### src/rtl/kw4281_monitor_8.sv
`default_nettype none
// ============================================================================
//  Module   : kw4281_monitor_8
//  Purpose  : Passive monitor for a multiplexed 4-digit KW4281 7-segment
//             display bus. It waits for the anode and segment lines to
//             settle, then captures one digit per slot. When all four slots
//             are held, it rebuilds the signed 8-bit value that the display
//             shows.
//  Ports    : clk      - system clock, rising edge
//             rst_i    - asynchronous active-high reset
//             an_i     - anode select, active-low one-hot (bit 3 = leftmost)
//             seg_i    - segments, active-low {g,f,e,d,c,b,a}
//             value_o  - signed value of the last valid frame
//             valid_o  - one-cycle pulse, value_o updated
//             err_o    - one-cycle pulse, complete frame rejected
//  Revision : 1.0  initial release
// ============================================================================
module kw4281_monitor_8 #(
    parameter int SETTLE_CYCLES = 16
) (
    input  logic              clk,
    input  logic              rst_i,
    input  logic [3:0]        an_i,
    input  logic [6:0]        seg_i,
    output logic signed [7:0] value_o,
    output logic              valid_o,
    output logic              err_o
);

    localparam int             c_CW         = (SETTLE_CYCLES > 2) ? $clog2(SETTLE_CYCLES) : 1;
    localparam logic [c_CW-1:0] c_CNT_MAX   = c_CW'(SETTLE_CYCLES - 1);
    localparam logic [c_CW-1:0] c_CNT_PRE   = c_CW'(SETTLE_CYCLES - 2);

    localparam logic [3:0] c_CODE_MINUS   = 4'd10;
    localparam logic [3:0] c_CODE_BLANK   = 4'd11;
    localparam logic [3:0] c_CODE_INVALID = 4'd15;

    typedef enum logic [0:0] {
        S_COLLECT = 1'b0,
        S_EVAL    = 1'b1
    } state_t;

    state_t          r_state;
    logic [3:0]      r_an;
    logic [3:0]      r_an_d;
    logic [6:0]      r_seg;
    logic [6:0]      r_seg_d;
    logic [c_CW-1:0] r_cnt;
    logic [3:0]      r_mask;
    logic [3:0][3:0] r_code;

    logic            w_same;
    logic            w_onehot;
    logic [1:0]      w_slot;
    logic            w_capture;
    logic [3:0]      w_mask_base;
    logic [9:0]      w_mag;
    logic            w_digits_ok;
    logic            w_frame_ok;
    logic [7:0]      w_value;

    function automatic logic [3:0] f_decode(input logic [6:0] seg);
        logic [3:0] code;
        case (seg)
            7'b1000000: code = 4'd0;
            7'b1111001: code = 4'd1;
            7'b0100100: code = 4'd2;
            7'b0110000: code = 4'd3;
            7'b0011001: code = 4'd4;
            7'b0010010: code = 4'd5;
            7'b0000010: code = 4'd6;
            7'b1111000: code = 4'd7;
            7'b0000000: code = 4'd8;
            7'b0010000: code = 4'd9;
            7'b0111111: code = c_CODE_MINUS;
            7'b1111111: code = c_CODE_BLANK;
            default:    code = c_CODE_INVALID;
        endcase
        return code;
    endfunction

    // The current registered sample is compared with the one before it. Any
    // difference restarts the dwell count.
    assign w_same = (r_an == r_an_d) && (r_seg == r_seg_d);

    always_comb begin
        w_onehot = 1'b1;
        w_slot   = 2'd0;
        case (r_an_d)
            4'b1110: w_slot = 2'd0;
            4'b1101: w_slot = 2'd1;
            4'b1011: w_slot = 2'd2;
            4'b0111: w_slot = 2'd3;
            default: w_onehot = 1'b0;
        endcase
    end

    // A capture fires on the edge where the counter reaches its saturation
    // value. Because the counter then stays saturated, the same stable bus is
    // never sampled twice.
    assign w_capture = w_same && (r_cnt == c_CNT_PRE) && w_onehot;

    // Leaving EVAL clears the mask first. A capture on that same edge
    // therefore starts the next frame.
    assign w_mask_base = (r_state == S_EVAL) ? 4'b0000 : r_mask;

    assign w_mag = 10'(r_code[2]) * 10'd100
                 + 10'(r_code[1]) * 10'd10
                 + 10'(r_code[0]);

    assign w_digits_ok = (r_code[2] <= 4'd9) && (r_code[1] <= 4'd9) && (r_code[0] <= 4'd9);

    // "-000" fails the lower bound on the minus branch.
    assign w_frame_ok = w_digits_ok &&
                        (((r_code[3] == c_CODE_BLANK) && (w_mag <= 10'd127)) ||
                         ((r_code[3] == c_CODE_MINUS) && (w_mag >= 10'd1) && (w_mag <= 10'd128)));

    assign w_value = (r_code[3] == c_CODE_MINUS) ? 8'(10'd0 - w_mag) : w_mag[7:0];

    always_ff @(posedge clk or posedge rst_i) begin
        if (rst_i) begin
            r_state <= S_COLLECT;
            r_an    <= 4'b1111;
            r_an_d  <= 4'b1111;
            r_seg   <= 7'b1111111;
            r_seg_d <= 7'b1111111;
            r_cnt   <= '0;
            r_mask  <= 4'b0000;
            r_code  <= {4{c_CODE_BLANK}};
            value_o <= 8'sd0;
            valid_o <= 1'b0;
            err_o   <= 1'b0;
        end else begin
            r_an    <= an_i;
            r_seg   <= seg_i;
            r_an_d  <= r_an;
            r_seg_d <= r_seg;
            valid_o <= 1'b0;
            err_o   <= 1'b0;

            if (!w_same) begin
                r_cnt <= '0;
            end else if (r_cnt != c_CNT_MAX) begin
                r_cnt <= r_cnt + 1'b1;
            end

            if (w_capture) begin
                r_mask         <= w_mask_base | (4'b0001 << w_slot);
                r_code[w_slot] <= f_decode(r_seg_d);
            end else begin
                r_mask <= w_mask_base;
            end

            case (r_state)
                S_COLLECT: begin
                    if (r_mask == 4'b1111) begin
                        r_state <= S_EVAL;
                    end
                end
                S_EVAL: begin
                    r_state <= S_COLLECT;
                    if (w_frame_ok) begin
                        value_o <= w_value;
                        valid_o <= 1'b1;
                    end else begin
                        err_o   <= 1'b1;
                    end
                end
                default: r_state <= S_COLLECT;
            endcase
        end
    end

endmodule
`default_nettype wire

### config.mk
export PLATFORM = ihp-sg13g2
export DESIGN_NAME = kw4281_monitor_8
export DESIGN_NICKNAME = d
export VERILOG_FILES = /design/src/rtl/kw4281_monitor_8.sv
export SDC_FILE = /design/constraint.sdc
export NUM_CORES = 1
export LEC_CHECK = 0
export ABC_CLOCK_PERIOD_IN_PS = 5300
export BUFFER_PORTS_ARGS = -buffer_cell sg13g2_buf_1
export CAP_MARGIN = 20
export CORE_MARGIN = 25
export CORE_UTILIZATION = 44
export CTS_BUF_LIST = sg13g2_buf_8
export DETAILED_ROUTE_END_ITERATION = 8
export SYNTH_ARGS = -nofsm -noshare
export SYNTH_HDL_FRONTEND = slang
export SYNTH_SLANG_ARGS = --single-unit
### constraint.sdc
create_clock -name clk -period 5.3 [get_ports clk]
set_clock_uncertainty 0.05 [all_clocks]
set_input_delay 0.265 -clock clk [delete_from_list [all_inputs] [get_ports clk]]
set_output_delay 0.265 -clock clk [all_outputs]
set_load 0.005 [all_outputs]
**Word-level counts from Yosys, hierarchy flattened**

Index checks and enable logic that the tools add are counted.

- Word-level logic and storage cells: 86
- Register bits: 57
- Output and inout port bits: 10
- Input bits: 13

- Muxes and demuxes: 18
- Shifts and indexed selects: 1
- Order comparisons: 8
- Multipliers: 2
- Reductions and logical operators: 14
- Equality and inequality tests: 23
- Bitwise logic cells: 2
- Add/subtract/negate cells: 4

Operator list:

| cell | count |
|---|---|
| 4-bit one-hot mux with 12 select lines | 1 |
| 4-bit == test, second input constant | 7 |
| 7-bit == test, second input constant | 4 |
| 4-bit two-way mux | 6 |
| 7-bit by 5-bit == test with 1-bit output, second input constant | 3 |
| 7-bit by 6-bit == test with 1-bit output, second input constant | 3 |
| 16-bit bitwise mux | 1 |
| 4-bit <= comparator, second input constant | 3 |
| 10-bit by 4-bit adder with 10-bit output | 1 |
| 10-bit by 8-bit adder with 10-bit output | 1 |
| 10-bit by 1-bit >= comparator with 1-bit output, second input constant | 1 |
| 10-bit by 7-bit <= comparator with 1-bit output, second input constant | 1 |
| 10-bit by 8-bit <= comparator with 1-bit output, second input constant | 1 |
| 1-bit logical AND | 10 |
| 4-bit demux with 2-bit select | 1 |
| 4-bit by 5-bit multiplier with 8-bit output, second input constant | 1 |
| 8-bit two-way mux | 1 |
| 1-bit by 8-bit subtractor with 8-bit output, first input constant | 1 |
| 7-bit by 2-bit == test with 1-bit output, second input constant | 1 |
| 7-bit == test | 1 |
| 7-bit logical NOT | 1 |
| 4-bit by 3-bit multiplier with 7-bit output, second input constant | 1 |
| 1-bit two-way mux | 6 |
| 2-bit one-hot mux with 3 select lines | 1 |
| other kinds (14) | 14 |

**Longest topological paths before layout**

- Depth after elaboration: 10
- Depth in mapped cells: 13
- Depth with buffers taken out: 10

**Least setup slack after synthesis**

No wires, ideal clock.

- Kind: flip-flop to flip-flop
- Start point: register r_code[11] (netlist name)
- End point: register value_o[2]
- Path slack: 3338 ps
- Data arrival time: 1790 ps
- Setup time: 122 ps
- Period minus slack after synthesis: 1962 ps
- Cell stages (with the launch flop): 13
- Data required time: 5128 ps
- Cell sequence: dfrbpq_1 > buf_2 > nor2b_1 > xnor2_1 > mux2_1 > a21oi_1 > or2_1 > mux2_1 > nand4_1 > xnor2_1 > and3_1 > buf_8 > mux2_1

- Cells in the longest elaborated chain, start to end: 9

Ends and longest elaborated chain:

| element | RTL line | RTL |
|---|---|---|
| from (decl) | 50 | `logic [3:0][3:0] r_code;` |
| from (signal assigned) | 129 | `r_code <= {4{c_CODE_BLANK}};` |
| from (signal, indexed assignment) | 149 | `r_code[w_slot] <= f_decode(r_seg_d);` |
| 4-bit by 5-bit multiplier with 8-bit output | 107 | `assign w_mag = 10'(r_code[2]) * 10'd100` |
| 10-bit by 8-bit adder with 10-bit output | 108 | `+ 10'(r_code[1]) * 10'd10` |
| 10-bit by 4-bit adder with 10-bit output | 109 | `+ 10'(r_code[0]);` |
| 10-bit by 1-bit >= comparator with 1-bit output | 116 | `((r_code[3] == c_CODE_MINUS) && (w_mag >= 10'd1) && (w_mag <= 10'd128)));` |
| 1-bit logical AND (2 in series) | 116 |  |
| 1-bit logical OR | 115 | `(((r_code[3] == c_CODE_BLANK) && (w_mag <= 10'd127)) \|\|` |
| 1-bit logical AND * | 114 | `assign w_frame_ok = w_digits_ok &&` |
| 2-bit AND reduction (no source line) * | n/a |  |
| to (signal assigned) | 163 | `value_o <= w_value;` |
| to (decl) | 25 | `output logic signed [7:0] value_o,` |

Every way passes the cells marked *; elsewhere a longest branch is shown, timed or not.
A chain may end at the register's enable or synchronous reset.

**Worst setup path after layout**

- Start point: register r_code[4] (netlist name)
- End point: register value_o[2]

- Cells in the longest elaborated chain, start to end: 9

Ends and longest elaborated chain:

| element | RTL line |
|---|---|
| 4-bit by 3-bit multiplier with 7-bit output | 108 |
| 10-bit by 8-bit adder with 10-bit output | 108 |
| 10-bit by 4-bit adder with 10-bit output | 109 |
| 10-bit by 1-bit >= comparator with 1-bit output | 116 |
| 1-bit logical AND (2 in series) | 116 |
| 1-bit logical OR | 115 |
| 1-bit logical AND | 114 |
| 2-bit AND reduction (no source line) | n/a |

Parallel ways exist; a longest one is shown, timed or not.

==> impl_metrics.py <==
metrics = {
    "run_status": {
        "outcome": "complete, but fails checks",
        "violations_in_the_final_reports": "fanout limit",
    },
    "flow_run": {
        "max_cap_viol_count": 0,
    },
    "sta": {
        "final_hold_viol_count": 0,
        "transition_at_the_pin_with_the_smallest_max_transition_slack_ps": 403,
        "drv_fanout": 1,
        "timing.max_slew.rel_slack_pct": 83.9,
        "timing_max_transition_violations_final": 0,
        "finalWorstPathRequiredPeriod_ps": 2500,
        "layout_worst_path_cycle_share_pct": 47.1,
        "timing.final.setup_violations": 0,
        "max_freq_mhz": 400,
        "finalSetupTns_ps": 0,
        "rsz_0062_raised_after_global_routing": "false",
    },
    "power_and_ir_drop": {
        "clock_power_share_pct": 37.1,
        "p_switching_mw": 0.144,
        "power_mw": 0.974,
        "p_per_area_nw_per_um2": 141,
        "power.combinational.fraction_pct": 2.4,
        "power_frac_seq_pct": 60.5,
        "internal-power_mw": 0.830,
        "share_of_total_power_consumed_by_net_switching_pct": 14.7,
        "ir_drop_v": 0.00120,
        "static-leakage-power_nw": 486,
    },
    "floorplanning": {
        "floorplan.initialDensity_pct": 45.8,
        "placementRows": 31,
        "die_x_um": 171,
        "design.core.area_um2": 14100,
        "io_pins": 23,
        "die_area_um2": 29300,
        "die_h_um": 171,
        "floorplan.tapcells": 0,
    },
    "placed_design": {
        "hpwl_um": 7860,
        "placement.cell_area_um2": 6490,
        "routability_driven_placement_congestion_ratio": 0.499,
        "portBuffers": 22,
        "dp.cells": 429,
    },
    "clock_tree": {
        "cts-resized-gates": 0,
        "cts_hold_buf": 0,
        "cts_tree": "built",
        "clk_pin_slew_worst_paths_ps": 30,
        "ctsHtreeMaxLevel": 4,
        "cts_root_buf": "buf_8",
        "max-clock-path-buffers": 2,
        "cts_num_sinks": 57,
        "total_cts_buffers": 17,
        "clk-insertion-delay-late_ps": 220,
        "post-cts-setup-buffers": 0,
    },
    "synthesis": {
        "syn-mean-instance-area_um2": 15.7,
        "synth_sequential_area_ratio_pct": 43.1,
        "post_synth_instance_area_um2": 6470,
        "ys_seq_elements": 57,
        "mappedNetlistNets": 426,
        "ys.warnings.count": 1,
        "post_synthesis_instance_total": 413,
        "synth_cell_type_count": 35,
    },
    "finish": {
        "final_common_cell": "dfrbpq_1",
        "num_antenna_cells": 0,
        "syn2layout_area_growth_pct": 7.06,
        "fillers": 804,
        "final-instance-count-excl-fill": 453,
        "post_route_cells_drive_above_1_share_pct": 5.30,
        "layout_common_cells": "dfrbpq_1, buf_1, inv_1",
        "nets": 461,
        "stdcell_area_um2": 6930,
    },
    "global_routing": {
        "grt_usage_pct": 4.92,
        "grt_antenna_before_repair": 0,
        "grt_pass1_wl_um": 16800,
        "globalRoute.totalOverflow": 0,
        "maximum_number_of_pins_on_one_net_before_global_route_repair": 17,
        "vias_in_the_first_global_route": 2842,
    },
    "critical_path": {
        "worstSetupPathType": "reg -> reg",
        "critical_path_data_arrival_time_ps": 2550,
        "worst_setup_path_start_kind": "register",
        "setup.worst_path.end_class": "register",
        "worst_flop_to_flop_path_startpoint": "r_code[4]$_DFFE_PP1P_",
        "critical_path_peak_fanout": 8,
        "ff2ff_setup_slack_ps": 2800,
        "worst_setup_path_startpoint": "r_code[4]$_DFFE_PP1P_",
        "r2r_cells": 11,
        "crit_required_ps": 5360,
        "r2r_end": "value_o[2]$_DFFE_PP0P_",
        "endpoint": "value_o[2]$_DFFE_PP0P_",
    },
    "routing": {
        "wl_metal4_um": 262,
        "detail_route.vias_per_cell": 6.31,
        "maxUsedRoutingLayer": "Metal4",
        "totalWireLength_um": 9870,
        "wl_per_cell_um": 21.8,
        "detail_route.drc_violations": 0,
        "ant_nets": 0,
        "route.metal3.wl_um": 4370,
        "detail_route.wirelength.metal2_um": 5240,
        "detail_route.first_pass.iterations": 4,
        "vias": 2860,
        "drt_first_iter_violations": 156,
    },
    "hold_path": {
        "min-delay-path-class": "in -> reg",
    },
}
[metal layers]
layer   global-route usage (%)  vias to the layer above
Metal1                       -                     1530
Metal2                    12.2                     1279
Metal3                    7.96                       51
Metal4                       0                        0
Metal5                       0                        -
[worst max-delay path: stages, from the launching register on]
cell and delay [ps]:
dfrbpq_1 260, buf_1 200, nand2_1 130, a21oi_1 140, a221oi_1 80, nor4_2 170, xor2_1 250, mux2_1 160
nand4_1 260, xnor2_1 210, and3_1 280, mux2_1 200
[layout make-up]
class / instances / area, um^2 / share of cell area [%]
timing repair buffer: 46 / 334 / 4.82
multi-input combinational: 295 / 3200 / 46.1
inverter: 31 / 169 / 2.44
sequential: 57 / 2790 / 40.3
clock inverter: 7 / 38.1 / 0.550
clock buffer: 17 / 401 / 5.79
[power by group through the flow]
stage | Combinational (mW) | Clock [mW] | Sequential (mW)
CTS | 0.0235 | 0.370 | 0.589
global route | 0.0266 | 0.389 | 0.590
global placement | 0.0228 | 0 | 0.594
floorplan | 0.0195 | 0 | 0.591
finish | 0.0233 | 0.362 | 0.589
detailed placement | 0.0235 | 0 | 0.594
[logic make-up (layout without fill, tap and decap cells)]
| kind of cell | after synthesis | count (layout) | synth area share (%) |
|---|---|---|---|
| mux | 25 | 25 | 7.01 |
| buf+inv | 61 | 101 | 7.49 |
| compound gates | 72 | 72 | 11.3 |
| simple gates | 160 | 160 | 22.5 |
| flops | 57 | 57 | 43.1 |
| xor+xnor | 38 | 38 | 8.52 |
[per-stage QoR]
stage          hold slack (ps)  util (%)  setup slack [ps]
2_1_floorplan              151         -              3340
3_3_place_gp               155      46.0              2880
3_5_place_dp               157      46.0              2830
4_1_cts                   80.7      49.1              2810
5_1_grt                   79.9      49.1              2560
6_report                  95.6      49.1              2800
[cell usage after synthesis]
cell,n,area [um^2]
nand3_1,12,109
and2_1,7,63.5
dfrbpq_1,57,2790
and4_1,1,14.5
nand2b_2,1,14.5
nand4_1,8,87.1
nor4_2,1,21.8
nor4_1,11,120
nor2_2,1,10.9
or3_1,3,38.1
nand2_1,33,240
or4_1,2,29.0
xor2_1,15,218
nor2b_1,9,81.6
and3_1,3,38.1
nor3_1,16,145
and2_2,2,21.8
a21oi_1,25,227
nor2b_2,1,12.7
or2_2,1,10.9
buf_2,5,45.4
a221oi_1,8,116
a22oi_1,9,97.6
mux2_1,25,454
buf_4,1,14.5
o21ai_1,25,227
buf_8,5,118
xnor2_1,23,334
nor2_1,29,210
buf_1,19,138
nand2b_1,9,81.6
a21o_1,5,63.5
nand3b_1,5,63.5
inv_1,31,169
or2_1,5,45.4
[state kept, by name, indices dropped and copies added, names as in the netlist]
name,flops
r_state,1
r_cnt,4
r_seg,7
r_mask,4
value_o,8
err_o,1
r_an,4
valid_o,1
r_an_d,4
r_seg_d,7
r_code,16
[worst min path at each step]
stage,to,cells past startpoint,from
3_3_place_gp,r_seg_d[3]$_DFF_PP1_,0,r_seg[3]$_DFF_PP1_
5_1_grt,r_an[0]$_DFF_PP1_,2,an_i[0]
4_1_cts,r_seg[6]$_DFF_PP1_,2,seg_i[6]
6_report,r_seg[6]$_DFF_PP1_,2,seg_i[6]
2_1_floorplan,r_an_d[0]$_DFF_PP1_,0,r_an[0]$_DFF_PP1_
3_5_place_dp,r_seg_d[6]$_DFF_PP1_,0,r_seg[6]$_DFF_PP1_
Power figures use the tool's default switching activity.
